==> src/rtl/alu_req_scheduler.sv <==
// alu_req_scheduler: round-robin sharing of one ALU between NREQ requesters, one transaction in flight
module alu_req_scheduler #(
    parameter int NREQ     = 4,
    parameter int WIDTH    = 8,
    parameter int C_W      = 4,
    parameter int LAT_NORM = 1,
    parameter int LAT_MUL  = 2,
    localparam int IDW     = $clog2(NREQ)
) (
    input  logic                  CLK,
    input  logic                  RST_N,
    input  logic [NREQ-1:0]       REQ_VALID,
    output logic [NREQ-1:0]       REQ_READY,
    input  logic [NREQ*WIDTH-1:0] REQ_OPA,
    input  logic [NREQ*WIDTH-1:0] REQ_OPB,
    input  logic [NREQ*C_W-1:0]   REQ_CMD,
    input  logic [NREQ-1:0]       REQ_MODE,
    input  logic [NREQ-1:0]       REQ_CIN,
    output logic                  RSP_VALID,
    input  logic                  RSP_READY,
    output logic [IDW-1:0]        RSP_ID,
    output logic [WIDTH:0]        RSP_RES,
    output logic [5:0]            RSP_FLAGS,
    output logic [WIDTH-1:0]      ALU_OPA,
    output logic [WIDTH-1:0]      ALU_OPB,
    output logic [C_W-1:0]        ALU_CMD,
    output logic [1:0]            ALU_INP_VALID,
    output logic                  ALU_CE,
    output logic                  ALU_MODE,
    output logic                  ALU_CIN,
    input  logic [WIDTH:0]        ALU_RES,
    input  logic                  ALU_ERR,
    input  logic                  ALU_OFLOW,
    input  logic                  ALU_COUT,
    input  logic                  ALU_G,
    input  logic                  ALU_L,
    input  logic                  ALU_E,
    output logic                  BUSY
);
    localparam int LAT_MAX = LAT_MUL > LAT_NORM ? LAT_MUL : LAT_NORM;
    localparam int LW      = $clog2(LAT_MAX + 1);

    typedef enum logic [1:0] {IDLE, ISSUE, WAIT, RESP} state_t;

    state_t          state;
    logic [IDW-1:0]  rr_ptr;
    logic [IDW-1:0]  grant_id;
    logic [IDW-1:0]  scan_idx;
    logic            grant_any;
    logic [LW-1:0]   lat_cnt;

    // Scan downward so the lowest offset from rr_ptr is the last (winning) assignment
    always_comb begin
        grant_any = 1'b0;
        grant_id  = '0;
        scan_idx  = '0;
        for (int k = NREQ - 1; k >= 0; k--) begin
            scan_idx = IDW'((int'(rr_ptr) + k) % NREQ);
            if (REQ_VALID[scan_idx]) begin
                grant_any = 1'b1;
                grant_id  = scan_idx;
            end
        end
    end

    // Gated by RST_N so no accept can be signalled while the block is held in reset
    assign REQ_READY = (RST_N && state == IDLE && grant_any) ? NREQ'(1) << grant_id : '0;
    assign BUSY      = state != IDLE;

    always_ff @(posedge CLK or negedge RST_N) begin
        if (!RST_N) begin
            state         <= IDLE;
            rr_ptr        <= '0;
            lat_cnt       <= '0;
            RSP_VALID     <= 1'b0;
            RSP_ID        <= '0;
            RSP_RES       <= '0;
            RSP_FLAGS     <= '0;
            ALU_OPA       <= '0;
            ALU_OPB       <= '0;
            ALU_CMD       <= '0;
            ALU_INP_VALID <= 2'b00;
            ALU_CE        <= 1'b0;
            ALU_MODE      <= 1'b0;
            ALU_CIN       <= 1'b0;
        end else begin
            case (state)
                IDLE: if (grant_any) begin
                    state         <= ISSUE;
                    RSP_ID        <= grant_id;
                    rr_ptr        <= grant_id == IDW'(NREQ - 1) ? '0 : grant_id + 1'b1;
                    ALU_OPA       <= REQ_OPA[grant_id*WIDTH +: WIDTH];
                    ALU_OPB       <= REQ_OPB[grant_id*WIDTH +: WIDTH];
                    ALU_CMD       <= REQ_CMD[grant_id*C_W +: C_W];
                    ALU_MODE      <= REQ_MODE[grant_id];
                    ALU_CIN       <= REQ_CIN[grant_id];
                    ALU_INP_VALID <= 2'b11;
                    ALU_CE        <= 1'b1;
                end
                ISSUE: begin
                    state   <= WAIT;
                    ALU_CE  <= 1'b0;
                    lat_cnt <= (ALU_MODE && (ALU_CMD == C_W'(9) || ALU_CMD == C_W'(10)))
                               ? LW'(LAT_MUL) : LW'(LAT_NORM);
                end
                WAIT: begin
                    lat_cnt <= lat_cnt - LW'(1);
                    if (lat_cnt == LW'(1)) begin
                        state     <= RESP;
                        RSP_VALID <= 1'b1;
                        RSP_RES   <= ALU_RES;
                        RSP_FLAGS <= {ALU_ERR, ALU_OFLOW, ALU_COUT, ALU_G, ALU_L, ALU_E};
                    end
                end
                RESP: if (RSP_READY) begin
                    state     <= IDLE;
                    RSP_VALID <= 1'b0;
                end
                default: state <= IDLE;
            endcase
        end
    end
endmodule

==> config.mk <==
export PLATFORM = asap7
export DESIGN_NAME = alu_req_scheduler
export DESIGN_NICKNAME = d
export VERILOG_FILES = /design/src/rtl/alu_req_scheduler.sv
export SDC_FILE = /design/constraint.sdc
export NUM_CORES = 1
export LEC_CHECK = 0
export BUFFER_PORTS_ARGS = -buffer_cell BUFx2_ASAP7_75t_R
export CAP_MARGIN = 10
export CORE_MARGIN = 1
export CORE_UTILIZATION = 54
export CORNER = TC
export CTS_CLUSTER_DIAMETER = 40
export DETAILED_ROUTE_END_ITERATION = 12
export PLACE_DENSITY = 0.93
export SLEW_MARGIN = 20
export SYNTH_ARGS = -nofsm -noshare
export SYNTH_HDL_FRONTEND = slang
export SYNTH_SLANG_ARGS = --single-unit
==> constraint.sdc <==
# times in ps, capacitances in fF
create_clock -name CLK -period 750 [get_ports CLK]
set_input_delay 112.5 -clock CLK [delete_from_list [all_inputs] [get_ports CLK]]
set_output_delay 112.5 -clock CLK [all_outputs]
set_load 5 [all_outputs]
==> flow_metrics.tcl, run 1 <==
set metrics [dict create \
    finalWeightedCongestion 0.529 \
    dominantRegCellSynth "DFFASRHQNx1" \
    startpoint_type "flop" \
    nets 632 \
    setup_viol 0 \
    ir_drop_mv 2.98 \
    hp-class "in -> async" \
    root_buffer "BUFx2" \
    yosys-top-cells-area "DFFASRHQNx1 (37%), OA31x2 (9.8%), AO221x1 (7.1%)" \
    synth_top_area_cell "DFFASRHQNx1" \
    drv_slew 0 \
    crit_arrival_ps 381 \
    path_common_cell "AND3x1" \
    synth_common_cells "INVx1 (49), DFFASRHQNx1 (48), OA21x2 (28)" \
    fmax_mhz 2030 \
    wirelength_mm 1.31 \
    die-height_um 11.5 \
    multi_input_area_sq_um 25.8 \
    synth-adder-area-share_pct 0 \
    cts_buffers 5 \
    areaGrowthSynthToFinish_pct 27.6 \
    port_buffers 157 \
    async_reset_ff_share_pct 100 \
    tns_ps 0 \
    skew_ps 6.42 \
    fillers 478 \
    synth_area_sq_um 49.2 \
    synth_compound_gate_area_share_pct 42.0 \
    utilization_pct 69.9 \
    path_max_fanout 29 \
    dpl_cell_area_sq_um 61.9 \
    cts_buffer_depth 2 \
    die_area_sq_um 133 \
    drt_iter0_markers 156 \
    ys_ff_latch 48 \
    hpwl_um 980 \
    drc_errors 0 \
    n_antenna_cell 0 \
    rows 35 \
    crit_chain "AND3x1, AND3x1, BUFx2" \
    route.vias.total 4347 \
    outcome "finished, final reports clean" \
    postSynthCellCount 341 \
    dp_slack_ps 257 \
    synthSimpleGateAreaFrac_pct 9.71 \
    drt-pass1-iter-count 4 \
    rsz0062_at_grt "no" \
    pin_count 158 \
    worst-r2r-setup-slack_ps 355 \
    ant_nets 0 \
    fin_crit_sh_pct 65.8 \
    ys_seq_area_share_pct 37.0 \
    grt_pass1_wl_mm 2.01 \
    grt_max_degree 36 \
    wl_per_cell_um 2.20 \
    synth_comb_area_leader "compound AO/OA/AOI/OAI gates" \
    clk_latency_ps 59 \
    overflow 0 \
    track_usage_pct 11.6 \
    leakagePower_nw 41.6 \
    first_global_vias 4254 \
    fin_ws_ps 256 \
    tightest_slew_ps 232 \
    worst_setup_path_end_kind "output port" \
    cts_tree "built" \
    yosys.cell_count.top_type "INVx1" \
    seq_area_sq_um 18.2 \
    synth_cell_types 31 \
    fin_crit_ps 494 \
    cp_data_required_time_ps 638 \
    yosysWarnings 1 \
    clkTransAtPathRegs_ps 49 \
    yosysTopAreaCellShare_pct 37.0 \
    max_stage_delay_ps 124 \
    maxSlewHeadroom_pct 27.5 \
    htree_levels 2 \
    slowest_stage "AND3x1" \
    hold_buffers 0 \
    clock_sinks 48 \
    die_x_um 11.5 \
    maxCapViolCount 0 \
    power.density_nw_per_um2 8360 \
    synth-xor-area-share_pct 0.651 \
    cts_resized 0 \
    syn_avg_cell_area_sq_um 0.144 \
    postCtsSetupBuffers 0 \
    drive_above_1_share_pct 53.0 \
    start_util_pct 54.8 \
    hold_viol 0 \
    critPathKind "reg -> out" \
    viasPerCell 7.33 \
    coreArea_sq_um 89.8 \
    stdcell_area_sq_um 62.8 \
]
## stage by stage
stage	hold slack (ps)	cells	total power [W]
2_1_floorplan	53.9	388	0.000432
3_3_place_gp	57.1	583	0.000481
3_5_place_dp	56.7	583	0.000488
4_1_cts	53.2	591	0.000522
5_1_grt	50.2	593	0.000543
6_report	51.8	593	0.000525
## cell families after synthesis
family / after synthesis
AOI/OAI and AO/OA: 156
buffers and inverters: 83
and+or+nand+nor: 51
DFF: 48
xor gates and xnor gates: 2
other: 1
## metal layers
layer,track usage [%],up-vias,wire (um)
M7,0,-,0
M6,0,0,0
M5,5.70,2,114
M4,4.43,109,190
M3,23.9,445,636
M2,23.0,2237,364
M1,-,1554,-
## registers in the layout, indices dropped and copies added, names as in the netlist
signal and cells:
RSP_RES 9, ALU_CMD 4, RSP_ID 2, rr_ptr 2, RSP_FLAGS 6, ALU_OPA 8, ALU_MODE 1, ALU_CIN 1
ALU_INP_VALID 1, state 2, ALU_OPB 8, RSP_VALID 1, ALU_CE 1, lat_cnt 2
## cell usage in the layout (no fill, tap or decap), types with 2 or more instances in the layout
cell type / Yosys / routed
BUFx6f: 6 / 2
OA31x2: 22 / 22
TIEHIx1: 1 / 48
AO21x1: 27 / 27
NOR2x1: 21 / 21
OA21x2: 28 / 28
AOI21x1: 2 / 2
DFFASRHQNx1: 48 / 48
NAND2x1: 6 / 6
OA22x2: 22 / 22
INVx1: 49 / 49
OR3x1: 3 / 3
AO221x1: 24 / 24
AND2x2: 5 / 5
AND3x1: 10 / 10
AO32x1: 3 / 3
BUFx2: 17 / 162
OA211x2: 25 / 25
## layout make-up
class	instances	area share, %
Sequential cell	48	29.0
Tie cell	48	3.34
Tap cell	70	3.25
Inverter	50	3.51
Clock inverter	3	0.441
Timing Repair Buffer	160	18.8
Clock buffer	5	0.580
Multi-Input combinational cell	209	41.1
## worst max-delay path, delay by kind of cell, from the launching register on
kind / cells / cell delay (ps)
AND/OR/NAND/NOR: 2 / 172
flip-flops: 1 / 115
buffers and inverters: 1 / 29
## power breakdown
group / switching (W) / internal [W] / leakage [nW]
sequential: 0.0000298 / 0.000131 / 8.64
combinational: 0.000180 / 0.000148 / 32.3
clock: 0.0000270 / 0.00000912 / 0.674
total: 0.000237 / 0.000288 / 41.6
## path summary, 6_finish.rpt
check	cells after the start	endpoint	from
worst max-delay path	3	REQ_READY[1]	state[1]
min in group CLK	1	ALU_INP_VALID[0]	ALU_INP_VALID[0]
max in group asynchronous	2	ALU_CMD[2]	RST_N
worst min-delay path	1	ALU_OPA[4]	RST_N
worst max register to register	5	ALU_OPA[5]	rr_ptr[0]
worst min register to register	1	ALU_INP_VALID[0]	ALU_INP_VALID[0]
Power figures use the tool's default switching activity.
==> run 2: changes to the inputs <==
CORE_UTILIZATION = 46   (was 54)
PLACE_DENSITY = 0.85   (was 0.93)
clock period = 420 ps   (was 750 ps; I/O delays follow)
==> run 2 against run 1 <==
Via count fell by 0.46%. Utilization fell by 9.7 points. Combinational power rose by 87%. First-iteration DRC count fell by 17%. Critical path depth rose by 2. Die area rose by 14%. Sequential share of layout area fell by 0.40 points. Clock power rose by 78%. Critical endpoint is now REQ_READY[0]. Largest power group unchanged.
==> flow_metrics.tcl, run 2 (synthesis results as in run 1) <==
set metrics [dict create \
    die_area_sq_um 152 \
    finalWeightedCongestion 0.549 \
    viasPerCell 7.12 \
    multi_input_area_sq_um 25.8 \
    n_antenna_cell 0 \
    worst_setup_path_end_kind "output port" \
    seq_area_sq_um 18.2 \
    crit_arrival_ps 324 \
    regMostFlops "RSP_RES" \
    leakagePower_nw 42.4 \
    track_usage_pct 10.1 \
    slowest_stage "DFFASRHQNx1" \
    fmax_mhz 2580 \
    clk_latency_ps 59 \
    startpoint_type "flop" \
    cts_buffer_depth 2 \
    fin_crit_sh_pct 92.1 \
    critPathKind "reg -> out" \
    ir_drop_mv 5.63 \
    rows 38 \
    layout_commonest_cell "BUFx2" \
    maxCapViolCount 0 \
    wl_m3_um 601 \
    drv_slew 0 \
    r2r-start "rr_ptr[1]" \
    drt-pass1-iter-count 4 \
    first_global_vias 4088 \
    wl_per_cell_um 2.14 \
    coreArea_sq_um 106 \
    cp_data_required_time_ps 357 \
    clkTransAtPathRegs_ps 48 \
    wirelength_mm 1.30 \
    power.density_nw_per_um2 14900 \
    nets 641 \
    drive_above_1_share_pct 53.8 \
    fin_crit_ps 387 \
    cts_tree "built" \
    htree_levels 2 \
    route.vias.total 4327 \
    crit_chain "INVx2, OR3x1, AO32x1, AND3x1, BUFx2" \
    die-height_um 12.3 \
    drc_errors 0 \
    pin_count 158 \
    hold_viol 0 \
    ant_nets 0 \
    wl_m4_um 198 \
    outcome "finished, final reports clean" \
    die_x_um 12.3 \
    hpwl_um 969 \
    fillers 551 \
    maxSlewHeadroom_pct 50.2 \
    rsz0062_at_grt "no" \
    path_max_fanout 9 \
    top_regs "RSP_RES x9, ALU_OPA x8, ALU_OPB x8" \
    max_stage_delay_ps 99 \
    cp-startpoint "rr_ptr[0]" \
    areaGrowthSynthToFinish_pct 29.4 \
    grt_max_degree 39 \
    largest_register_ffs 9 \
    tightest_slew_ps 159 \
    skew_ps 5.88 \
    drt_iter0_markers 129 \
    hp-class "in -> async" \
    overflow 0 \
    wl_m2_um 421 \
    port_buffers 157 \
    start_util_pct 46.5 \
    cts_buffers 5 \
    fin_ws_ps 33.0 \
    dp_slack_ps 86.0 \
    clock_sinks 48 \
    setup_viol 0 \
    tns_ps 0 \
    layout_common_cells "BUFx2 (163), INVx1 (49), DFFASRHQNx1 (48), TIEHIx1 (48), OA21x2 (28)" \
    root_buffer "BUFx2" \
    grt_pass1_wl_mm 1.96 \
]
[run 2: changes by cell type in the layout (fill, tap and decap cells not counted)]
cell,change
BUFx3,+9
BUFx6f,-1
BUFx2,+1
[run 2: what timing repair did]
action,4_1_cts,5_1_grt
setup endpoints to repair,0,2
hold buffers,1,0
resized for setup,0,0
setup buffers,0,4
hold endpoints to repair,6,0
[run 2: area by class of cell]
type	count	share of cell area (%)
Multi-Input combinational cell	209	40.5
Clock inverter	3	0.435
Inverter	50	3.46
Tap cell	76	3.48
Clock buffer	5	0.572
Timing Repair Buffer	169	19.7
Tie cell	48	3.30
Sequential cell	48	28.6
[run 2: per-stage QoR]
stage / hold slack, ps / utilization (%) / power [W] / instance area [sq um] / cells
floorplan: 41.8 / - / 0.000771 / 51.3 / 388
global placement: 57.2 / 59.1 / 0.000869 / 62.6 / 595
detailed placement: 57.8 / 59.1 / 0.000878 / 62.6 / 595
CTS: 13.2 / 59.8 / 0.000939 / 63.3 / 604
global route: 10.0 / 60.2 / 0.000980 / 63.7 / 608
finish: 14.8 / 60.2 / 0.000948 / 63.7 / 608
[run 2: worst max-delay path, delay by kind of cell, from the launching register on]
kind                   cells  cell delay [ps]
AND/OR/NAND/NOR            2               60
buffers and inverters      2               56
AO/OA/AOI/OAI              1               48
flip-flops                 1               99
[run 2: worst paths after layout]
| check | end | cells after the start | slack (ps) |
|---|---|---|---|
| hold / removal | ALU_OPA[6] | 2 | 15 |
| setup reg to reg | ALU_MODE | 7 | 97 |
| min in group CLK | RSP_RES[2] | 2 | 15 |
| max in group asynchronous | ALU_CMD[1] | 3 | 301 |
| hold reg to reg | ALU_INP_VALID[0] | 1 | 56 |
| setup / recovery | REQ_READY[0] | 5 | 33 |
[run 2: power by group]
part	switching [W]	leakage [nW]	total [W]	internal [W]
sequential	0.0000373	8.64	0.000272	0.000235
clock	0.0000480	0.674	0.0000642	0.0000162
combinational	0.000340	33.1	0.000612	0.000272
[run 2: metal layers]
metal  GRT usage [%]  vias to the layer above  part of all wire (%)
M1                 -                     1571                     -
M2              22.5                     2241                    32
M3              19.4                      419                    46
M4              4.15                       96                    15
M5              3.67                        0                   6.4
M6                 0                        0                     0
M7                 0                        -                     0
==> run 3: changes to the inputs <==
CORE_UTILIZATION = 34   (was 46)
CTS_BUF_LIST = BUFx8_ASAP7_75t_R   (was unset)
PLACE_DENSITY = 0.67   (was 0.85)
==> run 3 against run 2 <==
Worst hold slack improved by 18 ps. First-iteration DRC count increased by 26%. Sequential power increased by 6%. Worst setup slack got worse by 4.2 ps. Count of clock-buffer cells in the layout unchanged. Critical path type unchanged. Largest cell class unchanged.
==> flow_metrics.tcl, run 3 (synthesis results as in run 1) <==
set metrics [dict create \
    nets 634 \
    worst-r2r-setup-slack_ps 81 \
    drt-pass1-iter-count 4 \
    wl_m2_um 462 \
    wl_per_cell_um 2.23 \
    fmax_mhz 2560 \
    drt_iter0_markers 163 \
    wirelength_mm 1.37 \
    grt_pass1_wl_mm 2.08 \
    reg2reg_to "ALU_OPA[7]" \
    skew_ps 2.68 \
    htree_levels 2 \
    fin_hold_ws_ps 32.7 \
    r2r-start "rr_ptr[1]" \
    leakagePower_nw 42.3 \
    die-height_um 14.0 \
    cts_resized 0 \
    dpl_cell_area_sq_um 62.8 \
    die_area_sq_um 197 \
    n_antenna_cell 0 \
    stdcell_area_sq_um 63.8 \
    grt-busiest-layer "M2" \
    regMostFlops "RSP_RES" \
    instances_no_fill 613 \
    track_usage_pct 8.35 \
    maxSlewHeadroom_pct 48.4 \
    maxCapViolCount 0 \
    tightest_slew_ps 165 \
    fillers 717 \
    hold_start "ALU_ERR" \
    largest_register_ffs 9 \
    hold_end "RSP_FLAGS[5]" \
    coreArea_sq_um 142 \
    postCtsSetupBuffers 0 \
    setup_viol 0 \
    finalWeightedCongestion 0.594 \
    crit_arrival_ps 328 \
    clkTransAtPathRegs_ps 19 \
    root_buffer "BUFx8" \
    rows 44 \
    tns_ps 0 \
    hold_buffers 0 \
    wl_m4_um 177 \
    outcome "finished, final reports clean" \
    cts_buffers 5 \
    seq_power_share_pct 30.0 \
    p_comb_share_pct 60.5 \
    critPathKind "reg -> out" \
    m3_usage_pct 15.9 \
    top_regs "RSP_RES x9, ALU_OPA x8, ALU_OPB x8" \
    layout_common_cells "BUFx2 (157), INVx1 (49), DFFASRHQNx1 (48), TIEHIx1 (48), OA21x2 (28)" \
    cts_buffer_depth 2 \
    rsz0062_at_grt "no" \
    areaGrowthSynthToFinish_pct 29.7 \
    fin_crit_sh_pct 93.2 \
    hpwl_mm 1.03 \
    ir_drop_mv 2.63 \
    drv_slew 0 \
    drive_above_1_share_pct 53.1 \
    overflow 0 \
    drc_errors 0 \
    route.vias.total 4243 \
    layout_commonest_cell "BUFx2" \
    clk_latency_ps 50 \
    worst_setup_path_end_kind "output port" \
    placed_cells 605 \
    p_sw_w 0.000421 \
    grt_use_m4_pct 3.42 \
    start_util_pct 34.6 \
    grt_max_degree 49 \
    p_int_w 0.000542 \
    power.density_nw_per_um2 15100 \
    netSwitchingFraction_pct 43.7 \
    fin_crit_ps 391 \
    clock_sinks 48 \
    startpoint_type "flop" \
    hold_viol 0 \
    cts_tree "built" \
    port_buffers 157 \
    cp_data_required_time_ps 357 \
    hp-class "in -> reg" \
    whs_path_depth 2 \
    ant_nets 0 \
    wl_m3_um 620 \
    first_global_vias 4084 \
    die_x_um 14.0 \
    viasPerCell 6.92 \
    pwr-share-clk_pct 9.5 \
    r2r_cells 5 \
    pin_count 158 \
    use_m2_pct 17.7 \
    path_max_fanout 19 \
    utilization_pct 44.8 \
]
## run 3: cell types whose count changed in the layout (fill, tap and decap cells not counted)
| cell | delta |
|---|---|
| BUFx2 | -6 |
| INVx3 | +2 |
| INVx4 | -1 |
| BUFx3 | -5 |
| BUFx8 | +5 |
| BUFx6f | -1 |
| INVx6 | -1 |
## run 3: layout make-up
| cell class | instances | area [sq um] | area share (%) |
|---|---|---|---|
| clock inverter | 3 | 0.219 | 0.343 |
| timing repair buffer | 162 | 11.9 | 18.6 |
| tie | 48 | 2.10 | 3.29 |
| sequential | 48 | 18.2 | 28.5 |
| clock buffer | 5 | 0.875 | 1.37 |
| tap | 88 | 2.57 | 4.02 |
| multi-input combinational | 209 | 25.8 | 40.4 |
| inverter | 50 | 2.20 | 3.45 |
## run 3: stage by stage
| step | total power [W] | worst slack, ps |
|---|---|---|
| 6_report | 0.000963 | 28.8 |
| 5_1_grt | 0.00100 | 20.0 |
| 2_1_floorplan | 0.000771 | 119 |
| 4_1_cts | 0.000968 | 34.8 |
| 3_3_place_gp | 0.000870 | 95.2 |
| 3_5_place_dp | 0.000876 | 88.9 |
## run 3: metal layers
| layer | vias up | share of wire, % |
|---|---|---|
| M6 | 0 | 0 |
| M3 | 344 | 45 |
| M1 | 1557 | - |
| M4 | 100 | 13 |
| M7 | - | 0 |
| M5 | 0 | 7.7 |
| M2 | 2242 | 34 |
## run 3: critical path: stages, from the launching register on
cell and delay, ps:
DFFASRHQNx1 100, INVx1 41, AOI21x1 17, OA21x2 49
AND3x1 34, BUFx2 29
## run 3: power by group through the flow
stage | logic, W | registers, W | clock network, W
after floorplan | 0.000499 | 0.000272 | 0
after CTS | 0.000585 | 0.000289 | 0.0000939
after global placement | 0.000578 | 0.000291 | 0
final | 0.000583 | 0.000289 | 0.0000913
after detailed placement | 0.000583 | 0.000292 | 0
after global routing | 0.000608 | 0.000293 | 0.0000979
## run 3: worst max-delay path by stage
stage / startpoint / end / slack (ps) / cells past startpoint
after global routing: rr_ptr[1] / REQ_READY[1] / 20 / 5
after detailed placement: rr_ptr[1] / ALU_OPB[1] / 89 / 5
after global placement: rr_ptr[1] / ALU_OPA[5] / 95 / 5
after floorplan: REQ_VALID[3] / REQ_READY[1] / 119 / 7
final: rr_ptr[1] / REQ_READY[1] / 29 / 5
after CTS: rr_ptr[1] / REQ_READY[2] / 35 / 5
